===== config.mk =====
export PLATFORM = ihp-sg13g2
export DESIGN_NAME = alu_sequencer_flat
export DESIGN_NICKNAME = d
export VERILOG_FILES = /design/src/rtl/alu_seq_pkg.sv /design/src/rtl/alu_sequencer_if.sv /design/src/rtl/seq_regfile.sv /design/src/rtl/alu_sequencer.sv /design/src/flat_wrapper.sv
export SDC_FILE = /design/constraint.sdc
export NUM_CORES = 1
export LEC_CHECK = 0
export BUFFER_PORTS_ARGS = -buffer_cell sg13g2_buf_2
export CAP_MARGIN = 20
export CORE_ASPECT_RATIO = 0.75
export CORE_MARGIN = 17
export CORE_UTILIZATION = 32
export CTS_BUF_LIST = sg13g2_buf_16
export DETAILED_ROUTE_END_ITERATION = 8
export PLACE_DENSITY_LB_ADDON = 0.2
export RECOVER_POWER = 25
export SYNTH_ARGS = -nofsm -noshare
export SYNTH_HDL_FRONTEND = slang
export SYNTH_SLANG_ARGS = --single-unit

===== constraint.sdc =====
create_clock -name clk -period 2.94 [get_ports clk]
set_input_delay 0 -clock clk [delete_from_list [all_inputs] [get_ports clk]]
set_output_delay 0 -clock clk [all_outputs]
set_load 0.02 [all_outputs]

===== src/rtl/alu_seq_pkg.sv =====
// Shared constants for the ALU sequencer: opcode encoding, instruction field
// positions and the control FSM state type.
package alu_seq_pkg;

    localparam int INSTR_W  = 16;
    localparam int NUM_REGS = 4;
    localparam int REG_AW   = 2;

    // Must track the external ALU's opcode decode exactly.
    localparam logic [2:0] OP_ADD = 3'b000;
    localparam logic [2:0] OP_SUB = 3'b001;
    localparam logic [2:0] OP_AND = 3'b010;
    localparam logic [2:0] OP_OR  = 3'b011;
    localparam logic [2:0] OP_XOR = 3'b100;
    localparam logic [2:0] OP_NOT = 3'b101;
    localparam logic [2:0] OP_SHL = 3'b110;
    localparam logic [2:0] OP_SHR = 3'b111;

    localparam int LDI_BIT   = 15;
    localparam int LDI_RD_HI = 12;
    localparam int LDI_RD_LO = 11;
    localparam int IMM_HI    = 7;
    localparam int IMM_LO    = 0;
    localparam int OP_HI     = 14;
    localparam int OP_LO     = 12;
    localparam int RD_HI     = 11;
    localparam int RD_LO     = 10;
    localparam int RS_HI     = 9;
    localparam int RS_LO     = 8;
    localparam int RT_HI     = 7;
    localparam int RT_LO     = 6;

    typedef enum logic [1:0] {
        IDLE = 2'd0,
        EXEC = 2'd1,
        RESP = 2'd2
    } state_e;

endpackage


===== src/rtl/alu_sequencer_if.sv =====
// Instruction stream, ALU drive/sample and result stream of the ALU sequencer.
interface alu_sequencer_if
    import alu_seq_pkg::*;
#(
    parameter int DATA_W = 8
);
    logic               instr_valid;
    logic               instr_ready;
    logic [INSTR_W-1:0] instr;
    logic [2:0]         alu_opcode;
    logic [DATA_W-1:0]  alu_a;
    logic [DATA_W-1:0]  alu_b;
    logic [DATA_W-1:0]  alu_result;
    logic               res_valid;
    logic               res_ready;
    logic [DATA_W-1:0]  res_data;
    logic [REG_AW-1:0]  res_rd;

    modport master (
        input  instr_valid, instr, alu_result, res_ready,
        output instr_ready, alu_opcode, alu_a, alu_b, res_valid, res_data, res_rd
    );

    modport slave (
        output instr_valid, instr, alu_result, res_ready,
        input  instr_ready, alu_opcode, alu_a, alu_b, res_valid, res_data, res_rd
    );
endinterface


===== src/rtl/seq_regfile.sv =====
// 4-entry register file: two combinational read ports, one synchronous write
// port, synchronous clear.
module seq_regfile
    import alu_seq_pkg::*;
#(
    parameter int DATA_W = 8
) (
    input  logic              clk,
    input  logic              rst,
    input  logic              we,
    input  logic [REG_AW-1:0] waddr,
    input  logic [DATA_W-1:0] wdata,
    input  logic [REG_AW-1:0] raddr_a,
    output logic [DATA_W-1:0] rdata_a,
    input  logic [REG_AW-1:0] raddr_b,
    output logic [DATA_W-1:0] rdata_b
);
    logic [DATA_W-1:0] mem_q [NUM_REGS];
    logic [DATA_W-1:0] mem_d [NUM_REGS];

    always_comb begin
        mem_d = mem_q;
        if (we) begin
            mem_d[waddr] = wdata;
        end
    end

    always_ff @(posedge clk) begin
        if (rst) begin
            mem_q <= '{default: '0};
        end else begin
            mem_q <= mem_d;
        end
    end

    assign rdata_a = mem_q[raddr_a];
    assign rdata_b = mem_q[raddr_b];
endmodule


===== src/rtl/alu_sequencer.sv =====
// Accepts LDI / ALU instructions, drives an external combinational ALU for one
// cycle, writes the result back and reports it on a valid/ready stream.
module alu_sequencer
    import alu_seq_pkg::*;
#(
    parameter int DATA_W = 8,
    parameter int CNT_W  = 16
) (
    input  logic              clk,
    input  logic              rst,
    alu_sequencer_if.master   bus,
    output logic              busy,
    output logic [CNT_W-1:0]  op_count
);
    state_e            state_q, state_d;
    logic [2:0]        opcode_q, opcode_d;
    logic [DATA_W-1:0] a_q, a_d;
    logic [DATA_W-1:0] b_q, b_d;
    logic [REG_AW-1:0] rd_q, rd_d;
    logic [DATA_W-1:0] res_data_q, res_data_d;
    logic [REG_AW-1:0] res_rd_q, res_rd_d;
    logic [CNT_W-1:0]  cnt_q, cnt_d;

    logic              rf_we;
    logic [REG_AW-1:0] rf_waddr;
    logic [DATA_W-1:0] rf_wdata;
    logic [DATA_W-1:0] rf_rs_data;
    logic [DATA_W-1:0] rf_rt_data;

    logic              is_ldi;
    logic [REG_AW-1:0] ldi_rd;
    logic [DATA_W-1:0] imm;
    logic [2:0]        op;
    logic [REG_AW-1:0] alu_rd;
    logic [REG_AW-1:0] rs;
    logic [REG_AW-1:0] rt;

    assign is_ldi = bus.instr[LDI_BIT];
    assign ldi_rd = bus.instr[LDI_RD_HI:LDI_RD_LO];
    assign imm    = bus.instr[IMM_HI:IMM_LO];
    assign op     = bus.instr[OP_HI:OP_LO];
    assign alu_rd = bus.instr[RD_HI:RD_LO];
    assign rs     = bus.instr[RS_HI:RS_LO];
    assign rt     = bus.instr[RT_HI:RT_LO];

    seq_regfile #(.DATA_W(DATA_W)) u_regfile (
        .clk     (clk),
        .rst     (rst),
        .we      (rf_we),
        .waddr   (rf_waddr),
        .wdata   (rf_wdata),
        .raddr_a (rs),
        .rdata_a (rf_rs_data),
        .raddr_b (rt),
        .rdata_b (rf_rt_data)
    );

    always_comb begin
        state_d    = state_q;
        opcode_d   = opcode_q;
        a_d        = a_q;
        b_d        = b_q;
        rd_d       = rd_q;
        res_data_d = res_data_q;
        res_rd_d   = res_rd_q;
        cnt_d      = cnt_q;
        rf_we      = 1'b0;
        rf_waddr   = rd_q;
        rf_wdata   = bus.alu_result;

        unique case (state_q)
            IDLE: begin
                if (bus.instr_valid) begin
                    if (is_ldi) begin
                        rf_we      = 1'b1;
                        rf_waddr   = ldi_rd;
                        rf_wdata   = imm;
                        res_data_d = imm;
                        res_rd_d   = ldi_rd;
                        state_d    = RESP;
                    end else begin
                        // Operands are captured now; the ALU sees stable registered inputs in EXEC.
                        opcode_d = op;
                        a_d      = rf_rs_data;
                        b_d      = rf_rt_data;
                        rd_d     = alu_rd;
                        state_d  = EXEC;
                    end
                end
            end
            EXEC: begin
                rf_we      = 1'b1;
                rf_waddr   = rd_q;
                rf_wdata   = bus.alu_result;
                res_data_d = bus.alu_result;
                res_rd_d   = rd_q;
                state_d    = RESP;
            end
            RESP: begin
                if (bus.res_ready) begin
                    cnt_d   = cnt_q + CNT_W'(1);
                    state_d = IDLE;
                end
            end
            default: state_d = IDLE;
        endcase
    end

    always_ff @(posedge clk) begin
        if (rst) begin
            state_q    <= IDLE;
            opcode_q   <= '0;
            a_q        <= '0;
            b_q        <= '0;
            rd_q       <= '0;
            res_data_q <= '0;
            res_rd_q   <= '0;
            cnt_q      <= '0;
        end else begin
            state_q    <= state_d;
            opcode_q   <= opcode_d;
            a_q        <= a_d;
            b_q        <= b_d;
            rd_q       <= rd_d;
            res_data_q <= res_data_d;
            res_rd_q   <= res_rd_d;
            cnt_q      <= cnt_d;
        end
    end

    assign bus.instr_ready = (state_q == IDLE);
    assign bus.res_valid   = (state_q == RESP);
    assign bus.alu_opcode  = opcode_q;
    assign bus.alu_a       = a_q;
    assign bus.alu_b       = b_q;
    assign bus.res_data    = res_data_q;
    assign bus.res_rd      = res_rd_q;
    assign busy            = (state_q != IDLE);
    assign op_count        = cnt_q;
endmodule

===== src/flat_wrapper.sv =====
// flat-port wrapper written by rule: the top's interface ports become plain ports
module alu_sequencer_flat import alu_seq_pkg::*;
#(
    parameter int DATA_W = 8,
    parameter int CNT_W  = 16
)
  (clk, rst, busy, op_count, bus_instr_valid, bus_instr, bus_alu_result, bus_res_ready, bus_instr_ready, bus_alu_opcode, bus_alu_a, bus_alu_b, bus_res_valid, bus_res_data, bus_res_rd);
  alu_sequencer_if #(.DATA_W(DATA_W)) bus_i ();
  input  logic clk;
  input  logic rst;
  output logic busy;
  output logic [CNT_W-1:0] op_count;
  input wire logic [$bits(bus_i.instr_valid)-1:0] bus_instr_valid;
  input wire logic [$bits(bus_i.instr)-1:0] bus_instr;
  input wire logic [$bits(bus_i.alu_result)-1:0] bus_alu_result;
  input wire logic [$bits(bus_i.res_ready)-1:0] bus_res_ready;
  output wire logic [$bits(bus_i.instr_ready)-1:0] bus_instr_ready;
  output wire logic [$bits(bus_i.alu_opcode)-1:0] bus_alu_opcode;
  output wire logic [$bits(bus_i.alu_a)-1:0] bus_alu_a;
  output wire logic [$bits(bus_i.alu_b)-1:0] bus_alu_b;
  output wire logic [$bits(bus_i.res_valid)-1:0] bus_res_valid;
  output wire logic [$bits(bus_i.res_data)-1:0] bus_res_data;
  output wire logic [$bits(bus_i.res_rd)-1:0] bus_res_rd;
  assign bus_i.instr_valid = bus_instr_valid;
  assign bus_i.instr = bus_instr;
  assign bus_i.alu_result = bus_alu_result;
  assign bus_i.res_ready = bus_res_ready;
  assign bus_instr_ready = bus_i.instr_ready;
  assign bus_alu_opcode = bus_i.alu_opcode;
  assign bus_alu_a = bus_i.alu_a;
  assign bus_alu_b = bus_i.alu_b;
  assign bus_res_valid = bus_i.res_valid;
  assign bus_res_data = bus_i.res_data;
  assign bus_res_rd = bus_i.res_rd;
  alu_sequencer #(.DATA_W(DATA_W), .CNT_W(CNT_W)) u_core (.clk(clk), .rst(rst), .bus(bus_i), .busy(busy), .op_count(op_count));
endmodule

==> summary.txt, run 1 <==
Status = finished, violations left
Failing checks = max-fanout violations
Fraction of layout cells with a size suffix above 1 = 0.116
CTS buffer count = 17
First-pass GRT wire length = 25,500 µm
Combinational Power Share = 0.067
Worst-path cell chain = or2_1 -> buf_1 -> nor3_1 -> a22oi_1 -> mux2_1
Tcrit/Tclk final = 0.502
Clock Latency Late Sink = 0.21 ns
Family with the most delay on the worst path = compound AO/OA/AOI/OAI gates
Tap cells = 0
Commonest cells after routing, fill and taps aside = 81 x dfrbpq_1, 81 x tiehi, 64 x buf_1
Post-CTS setup buffers = 0
Synth Register Bits = 81
VDD IR max = 0.00378 V
Post-DP Area = 8920 µm²
Nets@finish = 619
Sequential area share after synthesis = 0.510
Max clock buf depth = 2
Clock skew = 0.00351 ns
First-pass iteration count of the detailed router = 4
Hold WC Path Type = primary input to flop
Worst setup startpoint = u_core.state_q[1]$_SDFFE_PP0P_
Vias = 3,367
Yosys warning count = 1
DRC viols = 0
Clk slew on worst S/H paths = 0.03 ns
Sw frac = 0.172
H-tree depth = 4
Die X = 214 µm
CTS tree = done
Pint = 2.47 mW
Net Sw Power = 513 µW
Die height = 169 µm
WS Path Type = flop to flop
Layout Cells excl Fill = 604
Setup_tns = 0 ns
Worst Hold Launch = bus_instr[12]
Site Rows = 35
Initial Util = 0.328
1st-iter DRT viols = 152
Arr. time, crit path = 1.57 ns
RR Startpoint = u_core.state_q[1]$_SDFFE_PP0P_
I/O pins = 76
I/O Buffers = 75
DPL Wire Length = 13,100 µm
DIE AREA = 36,200 µm²
Drt via density = 5.57
ANT nets after route = 0
RePlAce Congestion = 0.502
RSZ-0062 raised after global routing = false
Power Density = 305 nW/µm²
Critical Path Fanout Max = 8
Worst path bufs/invs = 1
Syn_area_per_cell = 18.6 µm²
Post-route minimum period = 1.48 ns
Initial antenna violation count = 0
Max-fanout violation count = 1
Clock Sinks = 81
FMAX = 0.677 GHz
Crit path launch type = flop
Setup crit end kind = flop
Area growth, synth to finish = 25.9%
Final hold vios = 0
Yosys cell types = 36
Max-slew violations = 0
Sequential power share = 0.519
Root Buffer = buf_16
WL/cell = 27.1 µm
Cells after Synth = 418
Critical path's largest stage delay = 0.49 ns
# setup viols final = 0
Number of fillers in the final layout = 1,500
Worst path required time = 3.03 ns
CP max-delay cell = a22oi_1
Core ar. = 23,800 µm²
Dpl cells = 567
Synthesized area = 7780 µm²
Total wire length = 16,400 µm
Final instance area = 9790 µm²
Pin count of the biggest net entering global routing = 17
Grt ovf = 0
Pleak = 912 nW
Relative slew slack = 0.754
Clock share of power = 0.414
Gr usage total = 0.0627
Antenna fix cells = 0
Vias in the first global route = 3,658
Max-Cap Viols = 0
Worst-margin pin slew = 0.618 ns
## power by group through the flow
stage | Combinational [mW] | Sequential (mW) | Clock (mW)
floorplan | 0.133 | 1.56 | 0
global route | 0.220 | 1.55 | 1.30
detailed placement | 0.197 | 1.56 | 0
global placement | 0.196 | 1.56 | 0
CTS | 0.201 | 1.55 | 1.26
finish | 0.198 | 1.55 | 1.23
## per-stage QoR
step	power (mW)	hold slack, ns	util	setup WS (ns)
after CTS	3.01	0.00215	0.415	1.43
after global routing	3.08	0.00568	0.412	1.30
final	2.98	0.0200	0.412	1.46
after floorplan	1.70	0.106	-	1.80
after detailed placement	1.76	0.180	0.375	1.44
after global placement	1.76	0.177	0.375	1.50
## cells in the mapped netlist
library cell  instances  area share
o21ai_1              15       0.017
a21o_1                1      0.0016
nand4_1               4      0.0056
and4_1                2      0.0037
xor2_1                5      0.0093
buf_1                22       0.021
buf_4                 4      0.0075
nand2_2               1      0.0014
or2_1                 1      0.0012
and2_1               19       0.022
inv_1                 8      0.0056
mux4_1               16       0.078
or3_1                 4      0.0065
nor2_2                1      0.0014
buf_8                 2      0.0061
inv_2                 1     0.00093
nor2_1               36       0.034
nand3b_1              3      0.0049
and3_1                1      0.0016
and4_2                1      0.0021
tiehi                 1     0.00093
nor2b_2               1      0.0016
nor2b_1              20       0.023
nor3_1                2      0.0023
nand3_1              16       0.019
nand2_1              47       0.044
a21oi_1              38       0.044
xnor2_1               3      0.0056
buf_2                10       0.012
nor3_2                3      0.0063
nor4_2                2      0.0056
nand2b_1              1      0.0012
dfrbpq_1             81        0.51
a221oi_1             25       0.047
a22oi_1               3      0.0042
mux2_1               18       0.042
## layer usage
layer | track usage | vias up | wire, µm | share of wire
Metal2 | 0.146 | 1510 | 8400 | 0.51
Metal4 | 0 | 0 | 112 | 0.0068
Metal1 | - | 1836 | - | -
Metal3 | 0.108 | 21 | 7860 | 0.48
Metal5 | 0 | - | 0 | 0
## area by class of cell
class	count	area [µm²]	area share
clock buffer	17	771	0.0787
clock inverter	15	81.6	0.00834
inverter	9	50.8	0.00519
multi-input combinational	289	3400	0.347
sequential	81	3970	0.405
tie	81	588	0.0600
timing repair buffer	112	936	0.0956
## logic make-up (layout without fill, tap and decap cells)
kind of cell | after synthesis | count (layout) | synth area share
and+or+nand+nor | 165 | 165 | 0.187
AOI/OAI and AO/OA | 82 | 82 | 0.114
DFF | 81 | 81 | 0.510
buffers and inverters | 47 | 153 | 0.0523
muxes | 34 | 34 | 0.120
xor gates and xnor gates | 8 | 8 | 0.0149
other | 1 | 81 | 0.000933
## final timing paths
check	slack [ns]	to	cells after the start
min	0.02	u_core.bus.alu_opcode[0]$_SDFFE_PP0P_	3
max reg2reg	1.46	u_core.u_regfile.mem_q[30]$_SDFFE_PP0P_	5
min reg2reg	0.30	u_core.bus.alu_a[5]$_SDFFE_PP0P_	2
max	1.46	u_core.u_regfile.mem_q[30]$_SDFFE_PP0P_	5
## what timing repair did
| action | CTS | global route |
|---|---|---|
| resized for setup | 0 | 0 |
| hold buffers | 5 | 0 |
| endpoints found under the hold margin | 7 | 0 |
## flip-flops by register name, indices dropped and copies added, names as in the netlist
register                count
u_core.bus.alu_a            8
u_core.bus.alu_b            8
u_core.bus.alu_opcode       3
u_core.bus.res_data         8
u_core.bus.res_rd           2
u_core.op_count            16
u_core.rd_q                 2
u_core.state_q              2
u_core.u_regfile.mem_q     32
## tightest hold or removal path, stage by stage
cell and delay [ns]:
buf_2 0.10, nand2_1 0.05, a21oi_1 0.05
Power figures use the tool's default switching activity.
==> run 2: changes to the inputs <==
==> constraint.sdc (replaced) <==
create_clock -name clk -period 1.3 [get_ports clk]
set_input_delay 0 -clock clk [delete_from_list [all_inputs] [get_ports clk]]
set_output_delay 0 -clock clk [all_outputs]
set_load 0.02 [all_outputs]
==> run 2 against run 1 <==
Power is 130% higher. Clock power is 130% higher. Highest routed layer unchanged. The flow still finishes with violations (max-fanout violations). Largest cell class unchanged. Worst setup slack worse by 1.4 ns. Design area is 1.5% higher. Cell count is 2.8% higher. Worst hold slack worse by 0.011 ns. Sequential power is 130% higher. Wire length is 1.9% higher. Largest power group unchanged. Critical path type unchanged.
==> summary.txt, run 2 (same netlist as run 1, synthesis figures left out) <==
Antenna fix cells = 0
Core ar. = 23,800 µm²
Worst Hold Launch = bus_instr[12]
Max-Cap Viols = 0
Total wire length = 16,700 µm
Final core occ = 0.418
Pin count of the biggest net entering global routing = 17
Sequential power share = 0.517
WHS Path Cells = 3
VDD IR max = 0.00919 V
Failing checks = max-fanout violations
Clock skew = 0.00565 ns
Die height = 169 µm
I/O pins = 76
RR Endpoint = u_core.op_count[15]$_SDFFE_PP0P_
Number of fillers in the final layout = 1,487
# setup viols final = 0
RSZ-0062 raised after global routing = false
WS Path Type = flop to flop
Initial antenna violation count = 0
Clock Latency Late Sink = 0.22 ns
Total power = 6.77 mW
Hold WC Path Type = primary input to flop
Tcrit/Tclk final = 0.929
DPL Wire Length = 13,300 µm
DIE AREA = 36,200 µm²
Arr. time, crit path = 1.31 ns
Fraction of layout cells with a size suffix above 1 = 0.127
Final hold vios = 0
Setup ws final = 0.0926 ns
Root Buffer = buf_16
Post-DP Area = 9080 µm²
ANT nets after route = 0
Layout Cells excl Fill = 621
Die X = 214 µm
Grt ovf = 0
1st-iter DRT viols = 201
Combinational Power Share = 0.069
Power Density = 681 nW/µm²
Critical Path Fanout Max = 7
Post-route minimum period = 1.21 ns
Tap cells = 0
Nets@finish = 636
Initial Util = 0.328
H-tree depth = 4
FMAX = 0.828 GHz
Setup crit end kind = flop
Hold path endpoint = u_core.bus.alu_opcode[0]$_SDFFE_PP0P_
WL/cell = 26.9 µm
Sw frac = 0.173
Reg2reg setup slack = 0.09 ns
Status = finished, violations left
First-pass iteration count of the detailed router = 4
CTS buffer count = 17
Site Rows = 35
Vias in the first global route = 3,732
Net Sw Power = 1.17 mW
First-pass GRT wire length = 26,300 µm
Max-slew violations = 0
Worst path required time = 1.40 ns
Setup_tns = 0 ns
R2R depth = 4
Commonest cells after routing, fill and taps aside = 81 x dfrbpq_1, 81 x tiehi, 74 x buf_1
Register Area = 3970 µm²
I/O Buffers = 75
Worst-margin pin slew = 0.321 ns
Multi-input gate area = 3400 µm²
WHS = 0.00932 ns
Clk slew on worst S/H paths = 0.02 ns
Most flops, register = u_core.u_regfile.mem_q
Drt via density = 5.59
DRC viols = 0
Clock Sinks = 81
Crit path launch type = flop
RR Startpoint = u_core.op_count[8]$_SDFFE_PP0P_
Vias = 3,474
Gr usage total = 0.0642
RePlAce Congestion = 0.502
CTS tree = done
Max reg flops = 32
Relative slew slack = 0.872
Area growth, synth to finish = 27.8%
Max clock buf depth = 2
Pre-CTS WS = 0.0737 ns
Pint = 5.60 mW
Final instance area = 9940 µm²
Pleak = 910 nW
Clock share of power = 0.414
Dpl cells = 585
Max-fanout violation count = 1
-- run 2: area by class of cell --
class,count,area share
Multi-Input combinational cell,289,0.342
Timing Repair Buffer,129,0.109
Tie cell,81,0.0592
Clock buffer,17,0.0776
Clock inverter,15,0.00822
Sequential cell,81,0.399
Inverter,9,0.00511
-- run 2: timing repair --
action | CTS | global route
setup buffers | 0 | 0
hold buffers | 4 | 0
gates resized for setup | 0 | 1
hold endpoints to repair | 4 | 0
setup endpoints to repair | 0 | 20
-- run 2: worst max-delay path by stage --
stage / start / end / slack (ns) / cells past startpoint
final: u_core.op_count[8]$_SDFFE_PP0P_ / u_core.op_count[15]$_SDFFE_PP0P_ / 0.09 / 4
after CTS: u_core.state_q[1]$_SDFFE_PP0P_ / u_core.u_regfile.mem_q[17]$_SDFFE_PP0P_ / 0.06 / 6
after floorplan: u_core.op_count[8]$_SDFFE_PP0P_ / u_core.op_count[15]$_SDFFE_PP0P_ / 0.16 / 5
after global placement: u_core.op_count[8]$_SDFFE_PP0P_ / u_core.op_count[15]$_SDFFE_PP0P_ / 0.12 / 4
after detailed placement: u_core.state_q[1]$_SDFFE_PP0P_ / u_core.u_regfile.mem_q[5]$_SDFFE_PP0P_ / 0.07 / 6
after global routing: u_core.state_q[1]$_SDFFE_PP0P_ / u_core.u_regfile.mem_q[5]$_SDFFE_PP0P_ / 0.01 / 6
-- run 2: power groups by stage --
stage                     registers (mW)  logic, mW  clock network (mW)
after floorplan                     3.54      0.302                   0
final                               3.50      0.465                2.80
after global placement              3.53      0.461                   0
after CTS                           3.50      0.472                2.85
after global routing                3.51      0.517                2.96
after detailed placement            3.53      0.463                   0
-- run 2: routing by layer --
| metal | vias up | global-route usage | wire (µm) |
|---|---|---|---|
| Metal5 | - | 0 | 0 |
| Metal4 | 0 | 0.00122 | 318 |
| Metal3 | 52 | 0.110 | 7820 |
| Metal2 | 1544 | 0.149 | 8540 |
| Metal1 | 1878 | - | - |
-- run 2: critical path, cell delays in order, from the launching register on --
cell	delay [ns]
dfrbpq_1	0.24
and4_2	0.21
nand4_1	0.31
nor3_2	0.15
mux2_1	0.18
